**src/rtl/lifo_stream_reverser.sv**
```systemverilog
// Frame reverser: pushes an input frame onto an external LIFO, then pops it
// back out word by word over a second valid/ready handshake.
module lifo_stream_reverser #(
  parameter int unsigned WIDTH = 4,
  parameter int unsigned DEPTH = 4,
  parameter int unsigned CW    = 3
) (
  input  logic             Clk,
  input  logic             Rst,
  input  logic [WIDTH-1:0] in_data,
  input  logic             in_valid,
  input  logic             in_last,
  output logic             in_ready,
  output logic [WIDTH-1:0] out_data,
  output logic             out_valid,
  output logic             out_last,
  input  logic             out_ready,
  output logic [WIDTH-1:0] stk_dataIn,
  output logic             stk_RW,
  output logic             stk_EN,
  output logic             stk_Rst,
  input  logic [WIDTH-1:0] stk_dataOut,
  input  logic             stk_FULL,
  input  logic             stk_EMPTY,
  output logic             frame_trunc
);

  localparam logic [2:0] S_INIT = 3'd0;
  localparam logic [2:0] S_FILL = 3'd1;
  localparam logic [2:0] S_POP  = 3'd2;
  localparam logic [2:0] S_CAPT = 3'd3;
  localparam logic [2:0] S_OUT  = 3'd4;

  localparam logic [CW-1:0] CNT_MAX  = CW'(DEPTH);
  localparam logic [CW-1:0] CNT_LAST = CW'(DEPTH - 1);
  localparam logic [CW-1:0] CNT_ONE  = CW'(1);

  logic [2:0]       state, state_nxt;
  logic [CW-1:0]    cnt, cnt_nxt;
  logic [WIDTH-1:0] out_data_nxt;
  logic             out_valid_nxt, out_last_nxt, trunc_nxt;

  assign stk_dataIn = in_data;

  // Next-state, stack pin and output-register update logic
  always_comb begin
    state_nxt     = state;
    cnt_nxt       = cnt;
    out_data_nxt  = out_data;
    out_valid_nxt = out_valid;
    out_last_nxt  = out_last;
    trunc_nxt     = 1'b0;
    in_ready      = 1'b0;
    stk_EN        = 1'b0;
    stk_RW        = 1'b0;
    stk_Rst       = 1'b0;
    case (state)
      S_INIT: begin
        stk_EN    = 1'b1;
        stk_Rst   = 1'b1;
        state_nxt = S_FILL;
      end
      S_FILL: begin
        in_ready = (cnt < CNT_MAX) && !stk_FULL;
        if (in_valid && in_ready) begin
          stk_EN  = 1'b1;
          cnt_nxt = cnt + CNT_ONE;
          if (in_last || (cnt == CNT_LAST)) state_nxt = S_POP;
          trunc_nxt = (cnt == CNT_LAST) && !in_last;
        end
      end
      S_POP: begin
        // An empty stack here means the pin contract was broken; do not underflow it
        stk_EN    = !stk_EMPTY;
        stk_RW    = 1'b1;
        state_nxt = S_CAPT;
      end
      S_CAPT: begin
        out_data_nxt  = stk_dataOut;
        out_last_nxt  = (cnt == CNT_ONE);
        cnt_nxt       = cnt - CNT_ONE;
        out_valid_nxt = 1'b1;
        state_nxt     = S_OUT;
      end
      S_OUT: begin
        if (out_ready) begin
          out_valid_nxt = 1'b0;
          out_last_nxt  = 1'b0;
          state_nxt     = (cnt == '0) ? S_FILL : S_POP;
        end
      end
      default: state_nxt = S_INIT;
    endcase
  end

  always_ff @(posedge Clk) begin
    if (Rst) begin
      state       <= S_INIT;
      cnt         <= '0;
      out_data    <= '0;
      out_valid   <= 1'b0;
      out_last    <= 1'b0;
      frame_trunc <= 1'b0;
    end else begin
      state       <= state_nxt;
      cnt         <= cnt_nxt;
      out_data    <= out_data_nxt;
      out_valid   <= out_valid_nxt;
      out_last    <= out_last_nxt;
      frame_trunc <= trunc_nxt;
    end
  end

endmodule

```
**config.mk**
```make
export PLATFORM = ihp-sg13g2
export DESIGN_NAME = lifo_stream_reverser
export DESIGN_NICKNAME = d
export VERILOG_FILES = /design/src/rtl/lifo_stream_reverser.sv
export SDC_FILE = /design/constraint.sdc
export NUM_CORES = 1
export LEC_CHECK = 0
export BUFFER_PORTS_ARGS = -buffer_cell sg13g2_buf_2
export CORE_MARGIN = 35
export CORE_UTILIZATION = 25
export DETAILED_ROUTE_END_ITERATION = 10
export GPL_TIMING_DRIVEN = 0
export PLACE_DENSITY_LB_ADDON = 0.3
export SLEW_MARGIN = 20
export SYNTH_ARGS = -nofsm -noshare
export SYNTH_HDL_FRONTEND = slang
export SYNTH_SLANG_ARGS = --single-unit
export TNS_END_PERCENT = 1
```
**constraint.sdc**
```tcl
create_clock -name Clk -period 1.2 [get_ports Clk]
set_clock_uncertainty 0.05 [all_clocks]
set_input_delay 0.06 -clock Clk [delete_from_list [all_inputs] [get_ports Clk]]
set_output_delay 0.06 -clock Clk [all_outputs]
set_load 0.01 [all_outputs]
```
## Word level (Yosys, flattened, before mapping)

Index checks and enable logic that the tools add are counted.
W data, S select, Z words.

| word-level totals | value |
|---|---|
| register bits | 13 |
| input port bits | 15 |
| logic and storage cells | 50 |

| operators by class | value |
|---|---|
| add/sub/neg operators | 2 |
| order comparisons | 1 |
| equality and inequality tests | 9 |
| mux-type cells | 15 |
| bitwise operators | 2 |
| reduce and logical (&&, ||, !) cells | 15 |

Operator list:

| kind | count |
|---|---|
| $pmux W3 S5 | 1 |
| $mux W3 | 4 |
| $eq A3 B2 Y1 const B | 3 |
| $eq A3 B1 Y1 const B | 2 |
| $logic_not A3 Y1 | 2 |
| $ne A2 B2 Y1 const B | 3 |
| $pmux W3 S2 | 1 |
| $mux W1 | 5 |
| $pmux W1 S2 | 2 |
| $reduce_and A2 Y1 | 2 |
| $reduce_bool A2 Y1 | 2 |
| $add A3 B1 Y3 const B | 1 |
| $eq A3 B3 Y1 const B | 1 |
| $logic_and A1 B1 Y1 | 3 |
| $logic_not A1 Y1 | 3 |
| $lt A3 B3 Y1 const B | 1 |
| $pmux W1 S3 | 1 |
| $reduce_and A3 Y1 | 1 |
| $reduce_or A3 Y1 | 1 |
| $sub A3 B1 Y3 const B | 1 |
| $mux W2 | 1 |
| $not A1 Y1 | 2 |
| $logic_or A1 B1 Y1 | 1 |

## Longest topological paths before layout

Gate-level depths: netlist of run 1.

| logic depth | value |
|---|---|
| depth after elaboration | 5 |
| gate-level depth with buffers | 5 |
| depth with buffers taken out | 4 |

## Worst setup path after synthesis of run 1

No wires, ideal clock.

| timing | value |
|---|---|
| kind | reg2reg |
| start | register state[2] |
| end | register cnt[1] |
| library setup time | 0.118 ns |
| data arrival time | 0.761 ns |
| slack | 0.272 ns |
| cell stages (with the launch flop) | 5 |
| path buffers | 0 |
| period minus slack after synthesis | 0.928 ns |
| path through | dfrbpq_1 nand2b_2 nor4_2 a21oi_2 mux2_1 |

| between the ends | value |
|---|---|
| longest elaborated chain between the ends | 3 |
| elaborated cells on any way between the ends | 6 |
| those cells by class | 3 x eq/ne; 1 x mux; 2 x reduce/logical |

Ends and longest elaborated chain:

| element | line | text |
|---|---|---|
| start, declared | 38 | `logic [2:0] state, state_nxt;` |
| start signal, assigned | 105 | `state <= state_nxt;` |
| $eq A3 B1 Y1 / $eq A3 B2 Y1 (equally long branches) | 57 | `case (state)` |
| $ne A2 B2 Y1 (no source line) / $reduce_bool A2 Y1 (equally long branches) | -- |  |
| $reduce_and A2 Y1 (no source line) | -- |  |
| end signal, assigned | 106 | `cnt <= cnt_nxt;` |
| end, declared | 39 | `logic [CW-1:0] cnt, cnt_nxt;` |

Several ways; a longest one is shown, not always the timed one.
A chain may end at the register's enable or synchronous reset.

## Worst setup path in the final report of run 1

| timing | value |
|---|---|
| start | register state[2] |
| end | output stk_EN |

| between the ends | value |
|---|---|
| longest elaborated chain between the ends | 2 |
| elaborated cells on any way between the ends | 4 |
| those cells by class | 2 x eq/ne; 1 x mux; 1 x reduce/logical |

Ends and longest elaborated chain:

| element | line | text |
|---|---|---|
| $eq A3 B2 Y1 (tied with other cells) | 57 |  |
| $pmux W1 S3 * | 57 |  |
| end, declared | 20 | `output logic stk_EN,` |

Mark *: on every way between the ends. The rest lies on a longest branch, timed or not.

==> summary.txt, run 1 <==
Status
  – Status: completed

Clock network
  – Latest clock arrival within the worst-skew pair: ~180 ps
  – Clk root buf: buf_4
  – CTS sink cnt: 13
  – Clk slew on worst S/H paths: about 50 ps
  – Clock buffer count from CTS: 3
  – Htree depth: 1
  – CTS tree: built
  – Clock buffer depth: 2

Power and ir drop
  – PwrDens: approximately 500 mW/mm2
  – Maximum VDD drop: roughly 1.9 mV
  – Leak: 0.204 uW

Synth
  – Ranking of synthesized cells by area: dfrbpq_1 (48%), a21oi_1 (8.2%), nand2_1 (6.0%)
  – Area leader, netlist: dfrbpq_1
  – Post-synthesis register bit count: 13
  – Yosys warnings: 1
  – Synth Flop Type: dfrbpq_1
  – Top-area cell type share of the netlist area: 0.480
  – Distinct cells, synth: 26
  – Mean area per synthesized cell: around 15 um2
  – Mapped Area: 0.00133 mm2
  – Sequential area share after synthesis: 0.480
  – Syn Inst Count: about 90

Global routing
  – First-pass GRT wire length: about 4600 um
  – Vias in the first global route: approximately 650
  – Largest net degree at the start of global routing: 9
  – Antenna violations before repair: 0
  – Total grt overflow: 0
  – GRT Total Usage: 0.0215

Final layout
  – Multi-input gate area: 610 um2
  – Register area: 639 um2
  – # diodes: 0
  – Most frequent cells in the layout: buf_2 (27), tiehi (13), a21oi_1 (12), dfrbpq_1 (12), nand2_1 (11)
  – Area grow syn2layout: 31.6%
  – Fill count: approximately 340
  – Share of layout cells above drive strength 1: 0.252
  – Commonest non-fill, non-tap cell in the layout: buf_2
  – Nets: about 150

STA
  – RSZ-0062 raised after global routing: false
  – Final Critical Period: about 1100 ps
  – Final Max Slew Viols: 0
  – Final setup TNS: 0 ps
  – Fmax: about 0.9 GHz
  – Rel. slew slack: 0.916
  – Final WS setup: ~90 ps
  – Final period utilization: 0.926
  – Max-fanout violation count: 0
  – Final setup viols: 0
  – Hold Vio Cnt, Final: 0
  – Worst-margin pin slew: around 210 ps

Setup path
  – Cell family with most CP delay: simple AND/OR/NAND/NOR gates
  – Largest stage delay, worst path: between 200 and 250 ps
  – Worst setup EP type: output pin
  – Critical Path Start: state[2]$_SDFFE_PP0P_
  – Crit-path cells: nand2b_2 -> nor4_2 -> a21o_1 -> buf_2
  – R2R depth: 5
  – Reg2reg end: cnt[1]$_SDFFE_PP0P_
  – Worst Path Buf+Inv: 1
  – Startpoint Class: flip-flop
  – Crit Path Category: reg2out
  – Worst path slowest cell: dfrbpq_2
  – Worst path required time: 1090 ps
  – Reg2reg start: state[2]$_SDFFE_PP0P_
  – CP max FO: 8
  – FF-to-FF setup slack: approximately 88 ps
  – Arr. time, crit path: 1000 ps

Floorplanning
  – Die W: 143 um
  – Die H: roughly 140 um
  – Std-Cell Rows: 18
  – Die ar.: ~0.020 mm2
  – Initial core utilization: 0.269
  – Tapcell Cnt: 0
  – Boundary Pins: 30
  – Placeable Area: slightly below 0.005 mm2

Job
  – Max-cap violations: 0

Hold path
  – Hold Startpoint: stk_dataOut[3]
  – Hold Path Class: in2reg
  – Worst Hold End: out_data[3]$_SDFFE_PP0P_
  – Hold Path Cell Cnt: 3

Route
  – Drt initial violations: 20
  – DRC Markers: 0
  – Antenna viol nets, final: 0
  – Vias per cell: 5.06
  – Vias: just under 700
  – Final wirelength: around 3300 um
  – Drt pass-1 iters: 4
  – Wire per inst: between 20 and 25 um

Placement
  – Dpl ws: 36.5 ps
  – Final HPWL DP: 2850 um
  – Placer congestion estimate: roughly 0.50
  – Port bufs: 25
==> metal layers <==
metal	vias to the layer above	wire length, um	GRT usage
Metal4	0	51	0
Metal1	386	-	-
Metal3	11	1480	0.0354
Metal2	286	1820	0.0525
Metal5	-	0	0
==> synthesized netlist by cell type (2+ instances only) <==
library cell and n:
a21oi_1 12, buf_1 6, dfrbpq_1 13, inv_1 4, mux2_1 2, nand2_1 11
nand2b_1 3, nand3_1 2, nand3b_1 3, nor2_1 10, nor2b_1 2, nor3_1 5
nor4_1 2
==> power breakdown <==
| group | total (uW) | switching [uW] | internal (uW) |
|---|---|---|---|
| Sequential | 602 | 7.93 | 594 |
| Clock | 191 | 95.6 | 94.9 |
| Combinational | 82.6 | 43.5 | 39.0 |
==> timing repair <==
| item | 4_1_cts | 5_1_grt |
|---|---|---|
| hold buffers | 1 | 0 |
| gates resized for setup | 0 | 2 |
| setup buffers | 0 | 2 |
| endpoints found under the setup margin | 0 | 2 |
| hold endpoints to repair | 1 | 0 |
==> per-stage QoR <==
| stage | cell area [um2] | hold WS, ps | instances | util | power [uW] |
|---|---|---|---|---|---|
| 6_report | 1750 | 6.13 | 135 | 0.354 | 875 |
| 5_1_grt | 1750 | 3.96 | 135 | 0.354 | 908 |
| 4_1_cts | 1730 | 1.73 | 133 | 0.351 | 884 |
| 3_5_place_dp | 1660 | 155 | 128 | 0.337 | 691 |
| 3_3_place_gp | 1640 | 153 | 125 | 0.333 | 687 |
| 2_1_floorplan | 1420 | 70.2 | 100 | - | 653 |
==> kinds of logic after synthesis <==
kind of cell    share of synthesized area
flops                               0.480
mux                                0.0273
other cells                       0.00546
buf+inv                            0.0560
simple gates                        0.303
compound gates                      0.128
==> worst max-delay path by stage <==
stage	endpoint	slack, ps	cells past startpoint
finish	stk_EN	90	4
CTS	stk_EN	4	4
global route	stk_EN	10	4
global placement	cnt[1]$_SDFFE_PP0P_	160	4
floorplan	cnt[1]$_SDFFE_PP0P_	270	4
detailed placement	cnt[2]$_SDFFE_PP0P_	40	6
==> flip-flops by register name, indices dropped and copies added, names as in the netlist <==
signal,cells
cnt,3
frame_trunc,1
out_data,4
out_last,1
out_valid,1
state,3
==> area by class of cell <==
type / instances / area share
multi-input combinational: 63 / 0.349
sequential: 13 / 0.366
tie: 13 / 0.0540
inverter: 4 / 0.0125
buffer: 7 / 0.0301
clock buffer: 3 / 0.0249
clock inverter: 1 / 0.00312
timing repair buffer: 31 / 0.161
==> worst min-delay path: cells and delay by family <==
kind | cells | cell delay, ps
buffers and inverters | 1 | 60
AOI/OAI and AO/OA | 1 | 50
and+or+nand+nor | 1 | 30
No activity file was read; power rests on OpenSTA's default activity.
==> inputs of run 2 (changes only) <==
--- a/config.mk
+++ b/config.mk
@@ -7,7 +7,7 @@
 export LEC_CHECK = 0
 export BUFFER_PORTS_ARGS = -buffer_cell sg13g2_buf_2
 export CORE_MARGIN = 35
-export CORE_UTILIZATION = 25
+export CORE_UTILIZATION = 31
 export DETAILED_ROUTE_END_ITERATION = 10
 export GPL_TIMING_DRIVEN = 0
 export PLACE_DENSITY_LB_ADDON = 0.3
==> run 2 against run 1 <==
  * First-iteration DRC count rose by 55%
  * Sequential share of layout area decreased by 0.46 points
  * Fmax increased by 1.9%
  * Die area down 10%
  * Combinational power increased by 6.9%
  * Non-clock buffer count grew 2
  * Wire length fell by 1.9%
  * Register-to-register slack better by 20 ps
  * Critical path type is now reg2reg
  * Critical endpoint is now cnt[2]$_SDFFE_PP0P_
  * Largest cell class unchanged
  * Highest routed layer unchanged
==> summary.txt, run 2 (same netlist as run 1, synthesis figures left out) <==
Setup path
  – Crit-path cells: nand3b_1 -> buf_2 -> buf_1 -> nor2_1 -> a22oi_1 -> mux2_1
  – Worst path required time: around 1200 ps
  – Worst path slowest cell: dfrbpq_2
  – FF-to-FF setup slack: 110 ps
  – Arr. time, crit path: 1120 ps
  – Largest stage delay, worst path: about 250 ps
  – Startpoint Class: flip-flop
  – Critical Path Sink: cnt[2]$_SDFFE_PP0P_
  – Critical Path Start: state[2]$_SDFFE_PP0P_
  – Reg2reg start: state[2]$_SDFFE_PP0P_
  – Reg2reg end: cnt[2]$_SDFFE_PP0P_
  – Worst setup EP type: flip-flop
  – Crit Path Category: reg2reg
  – CP max FO: 8
  – R2R depth: 6

STA
  – RSZ-0062 raised after global routing: false
  – Rel. slew slack: 0.918
  – Final setup TNS: 0 ps
  – Max-fanout violation count: 0
  – Final Max Slew Viols: 0
  – Hold Vio Cnt, Final: 0
  – Final period utilization: 0.909
  – Fmax: a little over 0.9 GHz
  – Fin Hold WS: approximately 18 ps
  – Worst-margin pin slew: between 200 and 250 ps
  – Final Critical Period: ~1100 ps
  – Final setup viols: 0

Route
  – Antenna viol nets, final: 0
  – Vias per cell: about 5.0
  – Vias: between 600 and 700
  – Final wirelength: ~3300 um
  – Drt pass-1 iters: 4
  – Wire per inst: roughly 24 um
  – DRC Markers: 0
  – Drt initial violations: 31

Global routing
  – Antenna violations before repair: 0
  – Total grt overflow: 0
  – Largest net degree at the start of global routing: 9
  – Vias in the first global route: around 690
  – GRT Total Usage: 0.0252
  – First-pass GRT wire length: roughly 4900 um

Final layout
  – Area grow syn2layout: 33.6%
  – Biggest regs: out_data x4, cnt x3, state x3
  – Share of layout cells above drive strength 1: 0.255
  – # diodes: 0
  – Most frequent cells in the layout: buf_2 (30), tiehi (13), a21oi_1 (12)
  – Final Cell Area: roughly 0.0018 mm2
  – Nets: ~150
  – Max reg flops: 4
  – Commonest non-fill, non-tap cell in the layout: buf_2
  – Fill count: around 260
  – Biggest register: out_data

Floorplanning
  – Placeable Area: about 0.0039 mm2
  – Die W: between 100 and 150 um
  – Die ar.: 0.0183 mm2
  – Std-Cell Rows: 16
  – Die H: roughly 140 um
  – Tapcell Cnt: 0
  – Initial core utilization: 0.336
  – Boundary Pins: 30

Hold path
  – Hold Path Class: in2reg

Status
  – Status: completed

Clock network
  – Latest clock arrival within the worst-skew pair: about 180 ps
  – Clk root buf: buf_2
  – Clock buffer count from CTS: 3
  – Clock buffer depth: 2
  – Clk slew on worst S/H paths: approximately 80 ps
  – CTS sink cnt: 13
  – Htree depth: 1
  – CTS tree: built

Power and ir drop
  – Leak: 0.141 uW
  – PwrDens: about 470 mW/mm2
  – Maximum VDD drop: roughly 2.6 mV

Placement
  – Placed cell areas: roughly 0.0017 mm2
  – Final HPWL DP: 2740 um
  – Port bufs: 25
  – Placer congestion estimate: 0.513

Job
  – Max-cap violations: 0
==> run 2: cell types whose count changed in the layout (fill, tap and decap cells not counted) <==
cell and change:
dfrbpq_1 -1, dlygate4sd3_1 +3, buf_1 -1, buf_4 -3, dfrbpq_2 +1, buf_2 +3
==> run 2: timing repair <==
item,in CTS,in global routing
endpoints found under the setup margin,0,2
setup buffers,0,1
endpoints found under the hold margin,4,0
hold buffers,4,0
gates resized for setup,0,2
==> run 2: power by group <==
group,internal (uW),switching (uW),total (uW)
Combinational,44.1,44.2,88.3
Sequential,590,7.98,598
Clock,53.0,93.4,147
Total,687,146,833
==> run 2: area by class of cell <==
type | count | area [um2] | share of cell area
sequential | 13 | 640 | 0.361
multi-input combinational | 63 | 610 | 0.344
timing repair buffer | 33 | 323 | 0.182
tie | 13 | 94.3 | 0.0532
buffer | 7 | 52.6 | 0.0297
clock buffer | 3 | 27.2 | 0.0153
inverter | 4 | 21.8 | 0.0123
clock inverter | 1 | 5.44 | 0.00307
==> run 2: how the worst min path moves through the flow <==
stage	slack, ps	start	endpoint	cells past startpoint
final	20	stk_dataOut[1]	out_data[1]$_SDFFE_PP0P_	3
after global routing	8	stk_dataOut[1]	out_data[1]$_SDFFE_PP0P_	3
after CTS	5	stk_dataOut[1]	out_data[1]$_SDFFE_PP0P_	3
after detailed placement	150	in_last	frame_trunc$_SDFF_PP0_	2
after global placement	150	in_last	frame_trunc$_SDFF_PP0_	2
after floorplan	70	in_last	frame_trunc$_SDFF_PP0_	1
==> run 2: critical path: cells and delay by family (launching register included) <==
kind | cells | cell delay (ps)
simple gates | 2 | 170
buf+inv | 2 | 240
compound gates | 1 | 110
flops | 1 | 250
mux | 1 | 170
==> run 2: metal layers <==
layer / GRT usage / part of all wire / vias up / wire (um)
Metal4: 0 / 0.012 / 0 / 38
Metal2: 0.0666 / 0.59 / 285 / 1930
Metal3: 0.0375 / 0.40 / 6 / 1320
Metal5: 0 / 0 / - / 0
Metal1: - / - / 394 / -
==> run 2: stage by stage <==
step	power [uW]	setup slack, ps	cells	util
after detailed placement	690	70.6	128	0.421
final	833	109	137	0.449
after global routing	866	9.05	137	0.449
after global placement	687	158	125	0.416
after CTS	838	17.5	136	0.446
after floorplan	653	272	100	-
==> inputs of run 3 (changes only) <==
--- a/config.mk
+++ b/config.mk
@@ -5,6 +5,7 @@
 export SDC_FILE = /design/constraint.sdc
 export NUM_CORES = 1
 export LEC_CHECK = 0
+export ABC_AREA = 1
 export BUFFER_PORTS_ARGS = -buffer_cell sg13g2_buf_2
 export CORE_MARGIN = 35
 export CORE_UTILIZATION = 31
==> run 3 against run 2 <==
  * Non-clock buffer count down 4
  * Critical path type unchanged
  * Die area about the same
  * Sequential share of layout area about the same
  * Sequential power up 9.7%
  * Worst setup slack better by 62 ps
  * Largest cell class unchanged
  * Largest power group unchanged
  * Critical path depth unchanged
  * First-iteration DRC count down 55%
  * Hold slack worse by 13 ps
  * Highest routed layer unchanged
  * Global-route usage down 0.14 points
  * Synthesized cell count up 8.0%
  * Wire length down 2.4%
==> summary.txt, run 3 <==
Floorplanning
  – Initial core utilization: 0.337
  – Boundary Pins: 30
  – Die W: ~140 um
  – Tapcell Cnt: 0
  – Std-Cell Rows: 16
  – Die ar.: roughly 0.018 mm2
  – Die H: about 140 um
  – Placeable Area: 0.00395 mm2

Route
  – Antenna viol nets, final: 0
  – Drt initial violations: 14
  – DRC Markers: 0
  – WL Metal2: 1410 um
  – Wire length on Metal4: 4 um
  – Vias: 667
  – Vias per cell: 4.70
  – Drt pass-1 iters: 4
  – Wire per inst: 22.6 um
  – Metal3 wire len: about 1800 um
  – Final wirelength: approximately 3200 um

Global routing
  – First-pass GRT wire length: ~4700 um
  – Total grt overflow: 0
  – Largest net degree at the start of global routing: 9
  – Antenna violations before repair: 0
  – Vias in the first global route: around 740
  – GRT Total Usage: 0.0238

Final layout
  – Biggest register: out_data
  – Most frequent cells in the layout: buf_2 (29), nand2_1 (14), dfrbpq_1 (13), tiehi (13), inv_1 (12)
  – Layout Cells excl Fill: 142
  – Share of layout cells above drive strength 1: 0.282
  – Commonest non-fill, non-tap cell in the layout: buf_2
  – # diodes: 0
  – Max reg flops: 4
  – Nets: roughly 160
  – Biggest regs: out_data x4, cnt x3, state x3
  – Fill count: 258
  – Area grow syn2layout: 32.7%

Setup path
  – Worst path required time: around 1200 ps
  – Reg2reg start: state[1]$_SDFFE_PP0P_
  – Reg2reg end: out_data[2]$_SDFFE_PP0P_
  – FF-to-FF setup slack: 170 ps
  – Critical Path Sink: out_data[2]$_SDFFE_PP0P_
  – Critical Path Start: state[1]$_SDFFE_PP0P_
  – R2R depth: 6
  – CP max FO: 8
  – Crit Path Category: reg2reg
  – Worst setup EP type: flip-flop
  – Arr. time, crit path: 1030 ps
  – Startpoint Class: flip-flop

STA
  – Max-fanout violation count: 0
  – Fmax: just under 1 GHz
  – Final setup viols: 0
  – Final setup TNS: 0 ps
  – Rel. slew slack: 0.931
  – Hold Vio Cnt, Final: 0
  – Final Max Slew Viols: 0
  – Final period utilization: 0.857
  – Worst-margin pin slew: approximately 170 ps
  – RSZ-0062 raised after global routing: false
  – Final Critical Period: just over 1000 ps

Clock network
  – CTS tree: built
  – CTS sink cnt: 13
  – Post-CTS Setup Inserts: 0
  – Clk slew on worst S/H paths: ~90 ps
  – PostCTS Resize Cnt: 0
  – Clock buffer count from CTS: 3
  – Latest clock arrival within the worst-skew pair: roughly 180 ps
  – Clock buffer depth: 2
  – Clk root buf: buf_2
  – Htree depth: 1

Synth
  – Area leader, netlist: dfrbpq_1
  – Xor and xnor fraction of the mapped netlist area: 0.0109
  – Top-area cell type share of the netlist area: 0.479
  – Syn Inst Count: 95
  – Post-synthesis register bit count: 13
  – Compound-gate portion of the synthesized area: 0.126
  – Top-count cell post-synth: nand2_1
  – Yosys warnings: 1
  – Synth Flop Type: dfrbpq_1
  – Main combinational cell family by area after synthesis: simple AND/OR/NAND/NOR gates
  – Multiplexer area fraction after synthesis: 0
  – Mean area per synthesized cell: between 10 and 15 um2
  – Most instantiated cells after synthesis: nand2_1 (14), dfrbpq_1 (13), inv_1 (11), a21oi_1 (10), nor2_1 (10)
  – Distinct cells, synth: 22
  – Mapped Area: between 0.001 and 0.0015 mm2
  – Simple-Gate Fraction of Synth Area: 0.286
  – Ranking of synthesized cells by area: dfrbpq_1 (48%), nand2_1 (7.6%), a21oi_1 (6.8%)
  – Sequential area share after synthesis: 0.479

Placement
  – Final HPWL DP: approximately 2700 um
  – Placed Instances: approximately 130
  – Port bufs: 25
  – Placer congestion estimate: 0.511

Hold path
  – Hold Path Class: in2reg
  – Hold Startpoint: Rst

Power and ir drop
  – PwrDens: 574 mW/mm2
  – Maximum VDD drop: ~9 mV
  – Leak: approximately 0.14 uW

Job
  – Max-cap violations: 0

Status
  – Status: completed
## run 3: changes by cell type after synthesis, sizes merged, moves of 2 or more
| cell | previous run | this run |
|---|---|---|
| a21oi | 13 | 10 |
| buf | 7 | 5 |
| inv | 4 | 14 |
| mux2 | 2 | 0 |
| nand2 | 11 | 17 |
| nand3 | 2 | 4 |
| nand3b | 3 | 0 |
| nor4 | 3 | 1 |
| o21ai | 1 | 7 |
## run 3: how the worst min path moves through the flow
stage                                   to  slack (ps)  cells after the start
CTS                  state[2]$_SDFFE_PP0P_           3                      2
global placement    frame_trunc$_SDFF_PP0_         150                      2
finish               state[2]$_SDFFE_PP0P_           5                      2
global route         state[1]$_SDFFE_PP0P_           5                      2
floorplan           out_valid$_SDFFE_PP0P_          60                      1
detailed placement  frame_trunc$_SDFF_PP0_         150                      2
## run 3: metal layers
layer | part of all wire | GRT usage | vias up
Metal1 | - | - | 389
Metal2 | 0.44 | 0.0447 | 276
Metal3 | 0.56 | 0.0498 | 2
Metal4 | 0.0012 | 0 | 0
Metal5 | 0 | 0 | -
## run 3: repair_timing
action / in CTS / in global routing
endpoints found under the hold margin: 5 / 0
endpoints found under the setup margin: 0 / 0
hold buffers: 5 / 0
## run 3: logic make-up after synthesis
| kind of cell | after synthesis |
|---|---|
| buffers and inverters | 19 |
| AOI/OAI and AO/OA | 18 |
| other | 1 |
| and+or+nand+nor | 43 |
| DFF | 13 |
| xor gates and xnor gates | 1 |
## run 3: layout make-up
type,count,area [um2],share of cell area
flip-flops and latches,13,637,0.361
repair buffers,31,316,0.179
tie cells,13,94.3,0.0534
clock inverters,1,5.44,0.00308
inverters,14,85.3,0.0483
clock buffers,3,27.2,0.0154
multi-input cells,62,562,0.319
plain buffers,5,38.1,0.0216
## run 3: worst max-delay path, stage by stage, from the launching register on
cell,delay (ps)
dfrbpq_1,240
inv_2,60
nor3_2,120
buf_2,120
buf_1,160
o21ai_1,90
a21oi_1,60
## run 3: power breakdown
part	total, uW	switching (uW)	internal, uW
registers	656	23.1	633
clock network	148	95.2	53.0
logic	209	116	93.0
total	1010	235	779
## run 3: per-stage QoR
| stage | total power [uW] | worst slack (ps) | hold slack, ps | utilization | cell area, um2 |
|---|---|---|---|---|---|
| after floorplan | 792 | 394 | 62.7 | - | 1420 |
| after global placement | 866 | 319 | 145 | 0.416 | 1640 |
| after detailed placement | 872 | 199 | 149 | 0.418 | 1650 |
| after CTS | 1020 | 161 | 3.42 | 0.447 | 1770 |
| after global routing | 1060 | 65.2 | 4.93 | 0.447 | 1770 |
| final | 1010 | 172 | 5.47 | 0.447 | 1770 |
